### config.mk
export PLATFORM = ihp-sg13g2
export DESIGN_NAME = spi_flash_arbiter_flat
export DESIGN_NICKNAME = d
export VERILOG_FILES = /design/src/rtl/spi_flash_arbiter_pkg.sv /design/src/rtl/spi_flash_arbiter_if.sv /design/src/rtl/sync_2ff.sv /design/src/rtl/spi_flash_arbiter.sv /design/src/flat_wrapper.sv
export SDC_FILE = /design/constraint.sdc
export NUM_CORES = 1
export LEC_CHECK = 0
export ABC_CLOCK_PERIOD_IN_PS = 1000
export BUFFER_PORTS_ARGS = -buffer_cell sg13g2_buf_2
export CAP_MARGIN = 5
export CORE_ASPECT_RATIO = 0.75
export CORE_UTILIZATION = 30
export DETAILED_ROUTE_END_ITERATION = 8
export GPL_ROUTABILITY_DRIVEN = 0
export SYNTH_ARGS = -nofsm -noshare
export SYNTH_HDL_FRONTEND = slang
export SYNTH_SLANG_ARGS = --single-unit
### constraint.sdc
create_clock -name clk -period 1 [get_ports clk]
set_input_delay 0.2 -clock clk [delete_from_list [all_inputs] [get_ports clk]]
set_output_delay 0.2 -clock clk [all_outputs]
set_load 0.01 [all_outputs]
### src/rtl/spi_flash_arbiter_pkg.sv
// Shared flash-subsystem definitions: arbiter states, default timing and SPI pin bundle.
package spi_flash_arbiter_pkg;

  localparam int unsigned GUARD_CYCLES_DEF = 2;
  localparam int unsigned CPU_TIMEOUT_DEF  = 4096;
  localparam int unsigned HOLD_W           = 16;

  typedef enum logic [1:0] {
    ST_IDLE  = 2'd0,
    ST_CPU   = 2'd1,
    ST_FT    = 2'd2,
    ST_GUARD = 2'd3
  } arb_state_t;

  typedef struct packed {
    logic cs;
    logic sck;
    logic mosi;
  } spi_pins_t;

  // Pin state presented to the flash while nobody owns it.
  localparam spi_pins_t SPI_RELEASED = '{cs: 1'b1, sck: 1'b0, mosi: 1'b0};

  // A zero-length guard would let two masters touch the bus back to back.
  function automatic int unsigned guard_eff(input int unsigned cycles);
    return (cycles == 0) ? 1 : cycles;
  endfunction

endpackage

### src/rtl/spi_flash_arbiter_if.sv
// Bus bundle between the SPI flash arbiter and its CPU / programmer / flash neighbours.
interface spi_flash_arbiter_if;

  logic i_cpu_req;
  logic i_cpu_spi_clk;
  logic i_cpu_spi_mosi;
  logic i_cpu_spi_cs;
  logic i_FT_CS;
  logic i_ft_spi_clk;
  logic i_ft_spi_mosi;

  logic o_SPI_CLK;
  logic o_SPI_MOSI;
  logic o_SPI_CS;
  logic o_grant_cpu;
  logic o_grant_ft;
  logic o_cpu_wait;
  logic o_timeout;

  modport slave (
    input  i_cpu_req, i_cpu_spi_clk, i_cpu_spi_mosi, i_cpu_spi_cs,
    input  i_FT_CS, i_ft_spi_clk, i_ft_spi_mosi,
    output o_SPI_CLK, o_SPI_MOSI, o_SPI_CS,
    output o_grant_cpu, o_grant_ft, o_cpu_wait, o_timeout
  );

  modport master (
    output i_cpu_req, i_cpu_spi_clk, i_cpu_spi_mosi, i_cpu_spi_cs,
    output i_FT_CS, i_ft_spi_clk, i_ft_spi_mosi,
    input  o_SPI_CLK, o_SPI_MOSI, o_SPI_CS,
    input  o_grant_cpu, o_grant_ft, o_cpu_wait, o_timeout
  );

endinterface

### src/rtl/sync_2ff.sv
// Two-flop synchronizer for a single asynchronous level (programmer CS, UART CTS).
module sync_2ff #(
  parameter logic RESET_VAL = 1'b1
) (
  input  logic clk,
  input  logic reset,
  input  logic d,
  output logic q
);

  logic meta;

  always_ff @(posedge clk) begin
    if (reset) begin
      meta <= RESET_VAL;
      q    <= RESET_VAL;
    end else begin
      meta <= d;
      q    <= meta;
    end
  end

endmodule

### src/rtl/spi_flash_arbiter.sv
// Shares one SPI flash between the CPU flash controller and an FT2232 programmer,
// with a CS-high guard gap between owners and a bounded CPU hold time.
module spi_flash_arbiter
  import spi_flash_arbiter_pkg::*;
#(
  parameter int unsigned GUARD_CYCLES = GUARD_CYCLES_DEF,
  parameter int unsigned CPU_TIMEOUT  = CPU_TIMEOUT_DEF
) (
  input  logic               clk,
  input  logic               reset,
  spi_flash_arbiter_if.slave bus
);

  localparam int unsigned GUARD_EFF = guard_eff(GUARD_CYCLES);
  localparam int unsigned GUARD_W   = $clog2(GUARD_EFF + 1);

  localparam logic [HOLD_W-1:0]  HOLD_LAST  = HOLD_W'(CPU_TIMEOUT - 1);
  localparam logic [GUARD_W-1:0] GUARD_LAST = GUARD_W'(GUARD_EFF - 1);
  localparam logic [GUARD_W-1:0] GUARD_MAX  = GUARD_W'(GUARD_EFF);

  arb_state_t         state;
  arb_state_t         next_state;
  logic [HOLD_W-1:0]  hold_cnt;
  logic [GUARD_W-1:0] guard_cnt;
  logic               grant_cpu;
  logic               grant_ft;
  logic               timeout;
  logic               timeout_hit;
  logic               ft_cs_sync;
  logic               ft_req;
  spi_pins_t          pins;

  sync_2ff #(
    .RESET_VAL (1'b1)
  ) u_ft_cs_sync (
    .clk   (clk),
    .reset (reset),
    .d     (bus.i_FT_CS),
    .q     (ft_cs_sync)
  );

  assign ft_req = ~ft_cs_sync;

  // Ownership decisions; the programmer only wins when seen from IDLE.
  always_comb begin
    next_state  = state;
    timeout_hit = 1'b0;
    case (state)
      ST_IDLE: begin
        if (ft_req) begin
          next_state = ST_FT;
        end else if (bus.i_cpu_req) begin
          next_state = ST_CPU;
        end
      end
      ST_CPU: begin
        if (hold_cnt == HOLD_LAST) begin
          next_state  = ST_GUARD;
          timeout_hit = 1'b1;
        end else if (!bus.i_cpu_req) begin
          next_state = ST_GUARD;
        end
      end
      ST_FT: begin
        if (!ft_req) begin
          next_state = ST_GUARD;
        end
      end
      ST_GUARD: begin
        if (guard_cnt == GUARD_LAST) begin
          next_state = ST_IDLE;
        end
      end
      default: next_state = ST_IDLE;
    endcase
  end

  always_ff @(posedge clk) begin
    if (reset) begin
      state     <= ST_IDLE;
      hold_cnt  <= '0;
      guard_cnt <= '0;
      grant_cpu <= 1'b0;
      grant_ft  <= 1'b0;
      timeout   <= 1'b0;
    end else begin
      state <= next_state;

      // Grants rise one cycle after entry and drop on the same edge as the exit.
      grant_cpu <= (state == ST_CPU) && (next_state == ST_CPU);
      grant_ft  <= (state == ST_FT) && (next_state == ST_FT);

      if (timeout_hit) begin
        timeout <= 1'b1;
      end

      if ((state != ST_CPU) && (next_state == ST_CPU)) begin
        hold_cnt <= '0;
      end else if ((state == ST_CPU) && (hold_cnt != '1)) begin
        hold_cnt <= hold_cnt + 1'b1;
      end

      // Saturating count; cleared whenever the FSM is outside GUARD.
      if (state != ST_GUARD) begin
        guard_cnt <= '0;
      end else if (guard_cnt != GUARD_MAX) begin
        guard_cnt <= guard_cnt + 1'b1;
      end
    end
  end

  // Flash pin mux; the programmer's CS bypasses the synchronizer so it stays bit-exact.
  always_comb begin
    pins = SPI_RELEASED;
    if (grant_cpu) begin
      pins.cs   = bus.i_cpu_spi_cs;
      pins.sck  = bus.i_cpu_spi_clk;
      pins.mosi = bus.i_cpu_spi_mosi;
    end else if (grant_ft) begin
      pins.cs   = bus.i_FT_CS;
      pins.sck  = bus.i_ft_spi_clk;
      pins.mosi = bus.i_ft_spi_mosi;
    end
  end

  assign bus.o_SPI_CS    = pins.cs;
  assign bus.o_SPI_CLK   = pins.sck;
  assign bus.o_SPI_MOSI  = pins.mosi;
  assign bus.o_grant_cpu = grant_cpu;
  assign bus.o_grant_ft  = grant_ft;
  assign bus.o_timeout   = timeout;
  assign bus.o_cpu_wait  = bus.i_cpu_req & ~grant_cpu;

endmodule

### src/flat_wrapper.sv
// flat-port wrapper written by rule: the top's interface ports become plain ports
module spi_flash_arbiter_flat import spi_flash_arbiter_pkg::*;
#(
  parameter int unsigned GUARD_CYCLES = GUARD_CYCLES_DEF,
  parameter int unsigned CPU_TIMEOUT  = CPU_TIMEOUT_DEF
)
  (clk, reset, bus_i_cpu_req, bus_i_cpu_spi_clk, bus_i_cpu_spi_mosi, bus_i_cpu_spi_cs, bus_i_FT_CS, bus_i_ft_spi_clk, bus_i_ft_spi_mosi, bus_o_SPI_CLK, bus_o_SPI_MOSI, bus_o_SPI_CS, bus_o_grant_cpu, bus_o_grant_ft, bus_o_cpu_wait, bus_o_timeout);
  spi_flash_arbiter_if bus_i ();
  input  logic clk;
  input  logic reset;
  input wire logic [$bits(bus_i.i_cpu_req)-1:0] bus_i_cpu_req;
  input wire logic [$bits(bus_i.i_cpu_spi_clk)-1:0] bus_i_cpu_spi_clk;
  input wire logic [$bits(bus_i.i_cpu_spi_mosi)-1:0] bus_i_cpu_spi_mosi;
  input wire logic [$bits(bus_i.i_cpu_spi_cs)-1:0] bus_i_cpu_spi_cs;
  input wire logic [$bits(bus_i.i_FT_CS)-1:0] bus_i_FT_CS;
  input wire logic [$bits(bus_i.i_ft_spi_clk)-1:0] bus_i_ft_spi_clk;
  input wire logic [$bits(bus_i.i_ft_spi_mosi)-1:0] bus_i_ft_spi_mosi;
  output wire logic [$bits(bus_i.o_SPI_CLK)-1:0] bus_o_SPI_CLK;
  output wire logic [$bits(bus_i.o_SPI_MOSI)-1:0] bus_o_SPI_MOSI;
  output wire logic [$bits(bus_i.o_SPI_CS)-1:0] bus_o_SPI_CS;
  output wire logic [$bits(bus_i.o_grant_cpu)-1:0] bus_o_grant_cpu;
  output wire logic [$bits(bus_i.o_grant_ft)-1:0] bus_o_grant_ft;
  output wire logic [$bits(bus_i.o_cpu_wait)-1:0] bus_o_cpu_wait;
  output wire logic [$bits(bus_i.o_timeout)-1:0] bus_o_timeout;
  assign bus_i.i_cpu_req = bus_i_cpu_req;
  assign bus_i.i_cpu_spi_clk = bus_i_cpu_spi_clk;
  assign bus_i.i_cpu_spi_mosi = bus_i_cpu_spi_mosi;
  assign bus_i.i_cpu_spi_cs = bus_i_cpu_spi_cs;
  assign bus_i.i_FT_CS = bus_i_FT_CS;
  assign bus_i.i_ft_spi_clk = bus_i_ft_spi_clk;
  assign bus_i.i_ft_spi_mosi = bus_i_ft_spi_mosi;
  assign bus_o_SPI_CLK = bus_i.o_SPI_CLK;
  assign bus_o_SPI_MOSI = bus_i.o_SPI_MOSI;
  assign bus_o_SPI_CS = bus_i.o_SPI_CS;
  assign bus_o_grant_cpu = bus_i.o_grant_cpu;
  assign bus_o_grant_ft = bus_i.o_grant_ft;
  assign bus_o_cpu_wait = bus_i.o_cpu_wait;
  assign bus_o_timeout = bus_i.o_timeout;
  spi_flash_arbiter #(.GUARD_CYCLES(GUARD_CYCLES), .CPU_TIMEOUT(CPU_TIMEOUT)) u_core (.clk(clk), .reset(reset), .bus(bus_i));
endmodule
### Word-level counts from Yosys, hierarchy flattened

Cells that the tools add are included.

* equal/unequal tests: 11
* muxes and demuxes: 11
* bitwise logic cells: 2
* add/sub/neg operators: 2
* reduce and logical (&&, ||, !) cells: 7

Operators with widths (number)
* $add 16x1->16 const B: 1
* $eq 16x12->1 const B: 1
* $ne 16x16->1 const B: 1
* $mux 2: 6
* $pmux 2 s4: 1
* $eq 2x1->1 const B: 3
* $eq 2x2->1 const B: 3
* $mux 3: 2
* $logic_and 1x1->1: 4
* $ne 2x2->1 const B: 2
* $reduce_or 2->1: 2
* $add 2x1->2 const B: 1
* $logic_not 2->1: 1
* $mux 1: 2
* $ne 2x1->1 const B: 1
* $and 1x1->1: 1
* $not 1->1: 1

* output and inout bits: 7
* word-level logic and storage cells: 41
* input bits: 9
* register bits: 25

### Logic depth before layout (Yosys ltp)

Gate-level depths: netlist (run 1).

* depth in word-level cells: 6
* gate-level depth with buffers: 5
* mapped depth without buffers: 4

### By module

Synthesis (run 1) repeated with hierarchy kept, for this count alone.

* cells, all modules: 145
* area, all modules: 2382.2 µm²

By module, submodules not included
* spi_flash_arbiter: area an instance 2258.8 µm², cells an instance 140, times used 1
* sync_2ff: area an instance 123.4 µm², cells an instance 5, times used 1

### Least setup slack after synthesis (run 1)

Ideal clock, no wire load.

* kind: register -> register
* start point: reg u_core.hold_cnt[1]
* end point: reg u_core.hold_cnt[14]
* slack: -0.103 ns
* data arrival time: 0.965 ns
* required time: 0.862 ns
* cell stages (with the launch flop): 5
* path buffers: 0
* library setup time: 0.138 ns
* path through: dfrbpq_1 -> nand4_1 -> nor4_2 -> nand3_1 -> a221oi_1

* cells in the longest elaborated chain, start to end: 6

Ends and longest elaborated chain
* from (decl): RTL line spi_flash_arbiter.sv:23 `logic [HOLD_W-1:0] hold_cnt;`
* from (signal assigned): RTL line spi_flash_arbiter.sv:100 `hold_cnt <= hold_cnt + 1'b1;`
* $eq 16x12->1: RTL line spi_flash_arbiter.sv:57 `if (hold_cnt == HOLD_LAST) begin`
* $mux 2: RTL line spi_flash_arbiter.sv:57
* $pmux 2 s4: RTL line spi_flash_arbiter.sv:48 `case (state)`
* $eq 2x1->1: RTL line spi_flash_arbiter.sv:97 `if ((state != ST_CPU) && (next_state == ST_CPU)) begin`
* $logic_and 1x1->1: RTL line spi_flash_arbiter.sv:97
* $reduce_or 2->1 (no source line)

Several ways; a longest one is shown, not always the timed one.
A chain may end at the register's enable or synchronous reset.

### Worst setup path after layout (run 1)

* start point: reg u_core.hold_cnt[7]
* end point: reg u_core.hold_cnt[14]

Same word-level chain as after synthesis.

==> out/qor.yml, run 1 <==
status:
  outcome: "complete, but fails checks"
  violations: "setup timing"
sta:
  relSlewSlack_pct: 91.74
  fin_crit_ns: 1.058
  period_share_pct: 105.8
  rsz0062_at_grt: "true"
  whs_ns: 0.1885
  timing.fmax_mhz: 945.4
  worstMarginPinSlew_ns: 0.2072
  worst_slack_ns: -0.05776
  finClkSkew_ns: 0.003720
  setup_viol_count_final: 12
  fanout_violations: 0
  finalHoldViolations: 0
  finalSetupTns_ns: -0.4521
  slew_violations: 0
cells_and_area:
  multi_input_area_um2: 1071
  drive_above_1_share_pct: 23.53
  diodes: 0
  fillCellCount: 463
  syn_to_final_growth_pct: 34.74
  seqCellArea_um2: 1230
  nNetsFinal: 229
power:
  powerDensity_nw_per_um2: 610.5
  ir_worst_vdd_uv: 4595
  leakage_uw: 0.2698
routing:
  drc: 0
  vias_per_cell: 5.217
  wire_per_inst_um: 18.18
  drt_first_pass_iters: 4
  ant_nets: 0
  drt_iter0_drc: 40
  vias: 1153
  wirelength_mm: 4.018
synthesis:
  synth_common_cells: "dfrbpq_1 (25), a21oi_1 (14), nand2_1 (12)"
  synth_seq_cells: 25
  synth_area_leaders: "dfrbpq_1 (53%), a21oi_1 (5.5%), nand2_1 (3.7%), a221oi_1 (3.1%), nor3_1 (3.1%)"
  ys.warnings.count: 1
  synth_area_per_cell_um2: 17.09
  ys_types: 28
  synthFlopType: "dfrbpq_1"
  syn_area_um2: 2324
  synth_top_area_share_pct: 52.69
  seq_area_frac_synth_pct: 52.69
  yosysMostFrequentCell: "dfrbpq_1"
  synth_top_area_cell: "dfrbpq_1"
  syn_inst: 136
die:
  pin_count: 16
  die_h_um: 111.2
  core_area_um2: 7274
  nWellTaps: 0
  die_area_um2: 15200
  rows: 19
  initial_core_util_pct: 31.95
  die_x_um: 136.6
clock_tree:
  ctsLongestPathBuffers: 2
  cts_tree: "done"
  h-tree-depth: 2
  path_clk_slew_ns: 0.05
  cts_num_sinks: 25
  cts_root_buffer: "buf_4"
  insertion_delay_ns: 0.20
  cts_made_buffers: 5
global_route:
  antenna_found_initial: 0
  overflow: 0
  grtUsageTotal_pct: 3.838
  grt_max_degree: 9
  grt_pass1_wl_mm: 6.552
  grt_pass1_vias: 1204
min_path:
  hold_start: "bus_i_FT_CS"
  min_path_type: "input pin to flip-flop"
worst_setup_path:
  critPathLaunch: "u_core.hold_cnt[7]"
  reg2reg_from: "u_core.hold_cnt[7]"
  cp_slowest_cell: "dfrbpq_1"
  crit_top_cell: "buf_4"
  worst-setup-path-type: "flip-flop to flip-flop"
  worst_setup_path_end_kind: "flip-flop"
  max_stage_delay_ns: 0.19
  startpoint_type: "flip-flop"
  required_ns: 1.06
  cp_max_fo: 8
  worst_ep_arrival_time_ns: 1.12
  crit_chain: "nand4_1 > buf_4 > nor4_2 > buf_4 > nand3_1 > a221oi_1"
place:
  pre_cts_slack_ns: -0.08948
  hpwlAfterDp_mm: 3.065
  port-buffer-count: 15
job:
  cap_violations: 0
## power by group
group	total, uW	switching, uW	internal (uW)
Clock	409	215	194
Combinational	131	71.1	59.7
Sequential	1370	8.55	1360
Total	1910	294	1620
## cell usage in the layout (no fill, tap or decap), types with 2 or more instances in the layout
cell type   n
buf_4      10
nor2b_1     5
and4_1      3
a21oi_1    10
nand2_1    11
buf_1      28
o21ai_1     8
buf_2      22
dfrbpq_1   22
tiehi      25
a21oi_2     4
nor4_2      2
nand3b_1    2
nor3_1      5
nor3_2      3
or2_1       4
dfrbpq_2    3
and3_1      5
and2_1      3
nand4_1     6
nor2_1      6
inv_1      10
nor4_1      2
a221oi_1    5
or3_1       3
buf_8       2
nand3_1     3
## final cells by class
type	count	area share, %
Clock buffer	5	2.318
Clock inverter	3	0.5214
Inverter	7	1.217
Multi-Input combinational cell	99	34.18
Sequential cell	25	39.28
Tie cell	25	5.794
Timing Repair Buffer	57	16.69
## kinds of logic (layout without fill, tap and decap cells)
group | count (synthesis) | in the layout | share of synthesized area, %
other cells | 1 | 25 | 0.3123
mux | 1 | 1 | 0.7806
buf+inv | 11 | 72 | 3.591
xor+xnor | 1 | 1 | 0.6245
simple gates | 69 | 69 | 29.74
flops | 25 | 25 | 52.69
compound gates | 28 | 28 | 12.26
## final timing paths
| check | endpoint | slack, ns | depth (start not counted) |
|---|---|---|---|
| min | u_core.u_ft_cs_sync.meta | 0.19 | 2 |
| min reg2reg | u_core.guard_cnt[0] | 0.28 | 1 |
| max reg2reg | u_core.hold_cnt[14] | -0.06 | 6 |
| max | u_core.hold_cnt[14] | -0.06 | 6 |
## state kept, by name, indices dropped and copies added, names as in the netlist
| register | flops |
|---|---|
| u_core.u_ft_cs_sync.meta | 1 |
| u_core.bus.o_timeout | 1 |
| u_core.bus.o_grant_ft | 1 |
| u_core.bus.o_grant_cpu | 1 |
| u_core.u_ft_cs_sync.q | 1 |
| u_core.hold_cnt | 16 |
| u_core.guard_cnt | 2 |
| u_core.state | 2 |
## timing repair
action                     CTS  global route
hold buffers                 0             0
setup endpoints to repair   15            19
pin swaps                    5             7
hold endpoints to repair     0             0
cloned                       0             0
setup buffers                6             4
gates resized for setup      2            16
## routing by layer
metal / routed length, um / global-route usage, % / vias to the layer above
Metal1: - / - / 659
Metal3: 1969 / 7.105 / 6
Metal2: 2021 / 8.333 / 488
Metal5: 0 / 0 / -
Metal4: 26 / 0 / 0
## through the flow
stage | utilization [%] | power, uW | cells | area [um^2]
floorplan | - | 1457 | 160 | 2502
global placement | 39.59 | 1507 | 203 | 2879
detailed placement | 39.59 | 1509 | 203 | 2879
CTS | 41.58 | 1917 | 217 | 3025
global route | 43.05 | 1988 | 221 | 3132
finish | 43.05 | 1912 | 221 | 3132
## worst max-delay path: cells and delay by family, from the launching register on
| kind | cells | cell delay (ns) |
|---|---|---|
| AO/OA/AOI/OAI | 1 | 0.13 |
| buffers and inverters | 2 | 0.25 |
| flip-flops | 1 | 0.19 |
| AND/OR/NAND/NOR | 3 | 0.35 |
No activity file was read; power rests on OpenSTA's default activity.
==> run 2, diff against run 1 <==
- PLACE_DENSITY: default -> 0.57
==> out/qor.yml, run 2 (synthesis gave the netlist of run 1 again) <==
status:
  outcome: "complete, but fails checks"
  violations: "setup timing"
global_route:
  grt_max_degree: 9  # unchanged
  grtUsageTotal_pct: 3.851  # +0.013 points
  antenna_found_initial: 0  # unchanged
  overflow: 0  # unchanged
  grt_pass1_wl_mm: 6.559  # +0.11%
  grt_pass1_vias: 1151  # -4.4%
routing:
  drc: 0  # unchanged
  wire_per_inst_um: 19.37  # +6.5%
  wirelength_mm: 4.126  # +2.7%
  vias: 1136  # -1.5%
  drt_first_pass_iters: 4  # unchanged
  vias_per_cell: 5.333  # +2.2%
  ant_nets: 0  # unchanged
  drt_iter0_drc: 60  # +50%
clock_tree:
  insertion_delay_ns: 0.19  # about the same
  h-tree-depth: 2  # unchanged
  cts_made_buffers: 5  # unchanged
  cts_tree: "done"
  ctsLongestPathBuffers: 2  # unchanged
  cts_num_sinks: 25  # unchanged
  cts_root_buffer: "buf_4"
  cts_hold_buf: 0  # unchanged
  path_clk_slew_ns: 0.05  # about the same
worst_setup_path:
  worst_setup_path_end_kind: "flip-flop"
  startpoint_type: "flip-flop"
  crit_top_cell: "buf_4"
  worst_ep_arrival_time_ns: 1.12  # about the same
  r2r_slack_ns: -0.06  # about the same
  required_ns: 1.06  # about the same
  cp_max_fo: 8  # unchanged
  crit_chain: "nand4_1 > buf_4 > nor4_2 > buf_4 > nand3_1 > a221oi_1"
  cpLargestDelayFamily: "simple AND/OR/NAND/NOR gates"
  max_stage_delay_ns: 0.19  # about the same
  crit_buf_inv: 2  # unchanged
  worst-setup-path-type: "flip-flop to flip-flop"
  cp_slowest_cell: "dfrbpq_1"
die:
  initial_core_util_pct: 31.95  # unchanged
  core_area_um2: 7274  # unchanged
  die_h_um: 111.2  # unchanged
  die_x_um: 136.6  # unchanged
  pin_count: 16  # unchanged
  rows: 19  # unchanged
  die_area_um2: 15200  # unchanged
  nWellTaps: 0  # unchanged
cells_and_area:
  fillCellCount: 463  # unchanged
  diodes: 0  # unchanged
  stdcell_area_um2: 3023  # -3.5%
  largest_register: "u_core.hold_cnt"
  syn_to_final_growth_pct: 30.05
  largest_reg_flops: 16  # unchanged
  reg_top3: "u_core.hold_cnt (16), u_core.guard_cnt (2), u_core.state (2)"
  final_cell_mix: "buf_2 (25), tiehi (25), dfrbpq_1 (23)"
  nNetsFinal: 221  # -3.5%
  drive_above_1_share_pct: 23.00  # -0.52 points
  postLayoutCoreUtil_pct: 41.56  # -1.5 points
sta:
  fin_crit_ns: 1.063  # +0.005685 ns
  relSlewSlack_pct: 92.25  # +0.51 points
  finClkSkew_ns: 0.004410  # +0.0006896 ns
  fanout_violations: 0  # unchanged
  slew_violations: 0  # unchanged
  setup_viol_count_final: 7  # -5
  finalHoldViolations: 0  # unchanged
  rsz0062_at_grt: "true"
  worst_slack_ns: -0.06345  # -0.005685 ns
  period_share_pct: 106.3  # +0.57 points
  finalSetupTns_ns: -0.1889  # +0.2632 ns
  timing.fmax_mhz: 940.3  # -0.53%
  worstMarginPinSlew_ns: 0.1944  # -0.01280 ns
job:
  cap_violations: 0  # unchanged
place:
  port-buffer-count: 15  # unchanged
  dpl_cell_area_um2: 2881  # about the same
  hpwlAfterDp_mm: 3.280  # +7.0%
power:
  leakage_uw: 0.2762  # +2.4%
  powerDensity_nw_per_um2: 631.4  # +3.4%
  ir_worst_vdd_uv: 9390  # +100%
min_path:
  min_path_type: "input pin to flip-flop"
## run 2: cell type report
type	count	area [um^2]	area share [%]
clock inverter	3	16.33	0.5402
multi-input combinational	99	1049	34.69
clock buffer	5	72.58	2.401
inverter	7	38.10	1.261
timing repair buffer	49	437.3	14.47
sequential	25	1228	40.64
tie	25	181.4	6.002
## run 2: worst paths after layout
path	startpoint	end	cells past startpoint
worst max register to register	u_core.hold_cnt[3]	u_core.hold_cnt[14]	6
worst min register to register	u_core.guard_cnt[0]	u_core.guard_cnt[0]	1
worst min-delay path	reset	u_core.state[1]	2
worst max-delay path	u_core.hold_cnt[3]	u_core.hold_cnt[14]	6
## run 2: what timing repair did
item / 4_1_cts / 5_1_grt
gates resized for setup: 6 / 10
setup buffers: 1 / 0
pin swaps: 1 / 2
setup endpoints to repair: 13 / 19
## run 2: where the power goes
group | internal (uW) | total, uW | switching (uW)
combinational | 50.5 | 121 | 70.8
clock | 194 | 416 | 222
sequential | 1360 | 1370 | 8.27
total | 1610 | 1910 | 301
## run 2: layer usage
| layer | wire [um] | share of wire [%] | global-route usage, % | up-vias |
|---|---|---|---|---|
| Metal1 | - | - | - | 643 |
| Metal2 | 2370 | 57 | 9.636 | 484 |
| Metal3 | 1733 | 42 | 6.121 | 9 |
| Metal4 | 21 | 0.51 | 0 | 0 |
| Metal5 | 0 | 0 | 0 | - |
## run 2: stage by stage
| step | total power [uW] | setup slack (ns) | std cells | hold WS (ns) |
|---|---|---|---|---|
| global placement | 1501 | -0.01033 | 205 | 0.2702 |
| detailed placement | 1504 | -0.05887 | 205 | 0.2751 |
| CTS | 1922 | -0.06744 | 213 | 0.1662 |
| global route | 1978 | -0.1986 | 213 | 0.1788 |
| finish | 1909 | -0.06345 | 213 | 0.1837 |
| floorplan | 1457 | -0.08320 | 160 | 0.2527 |
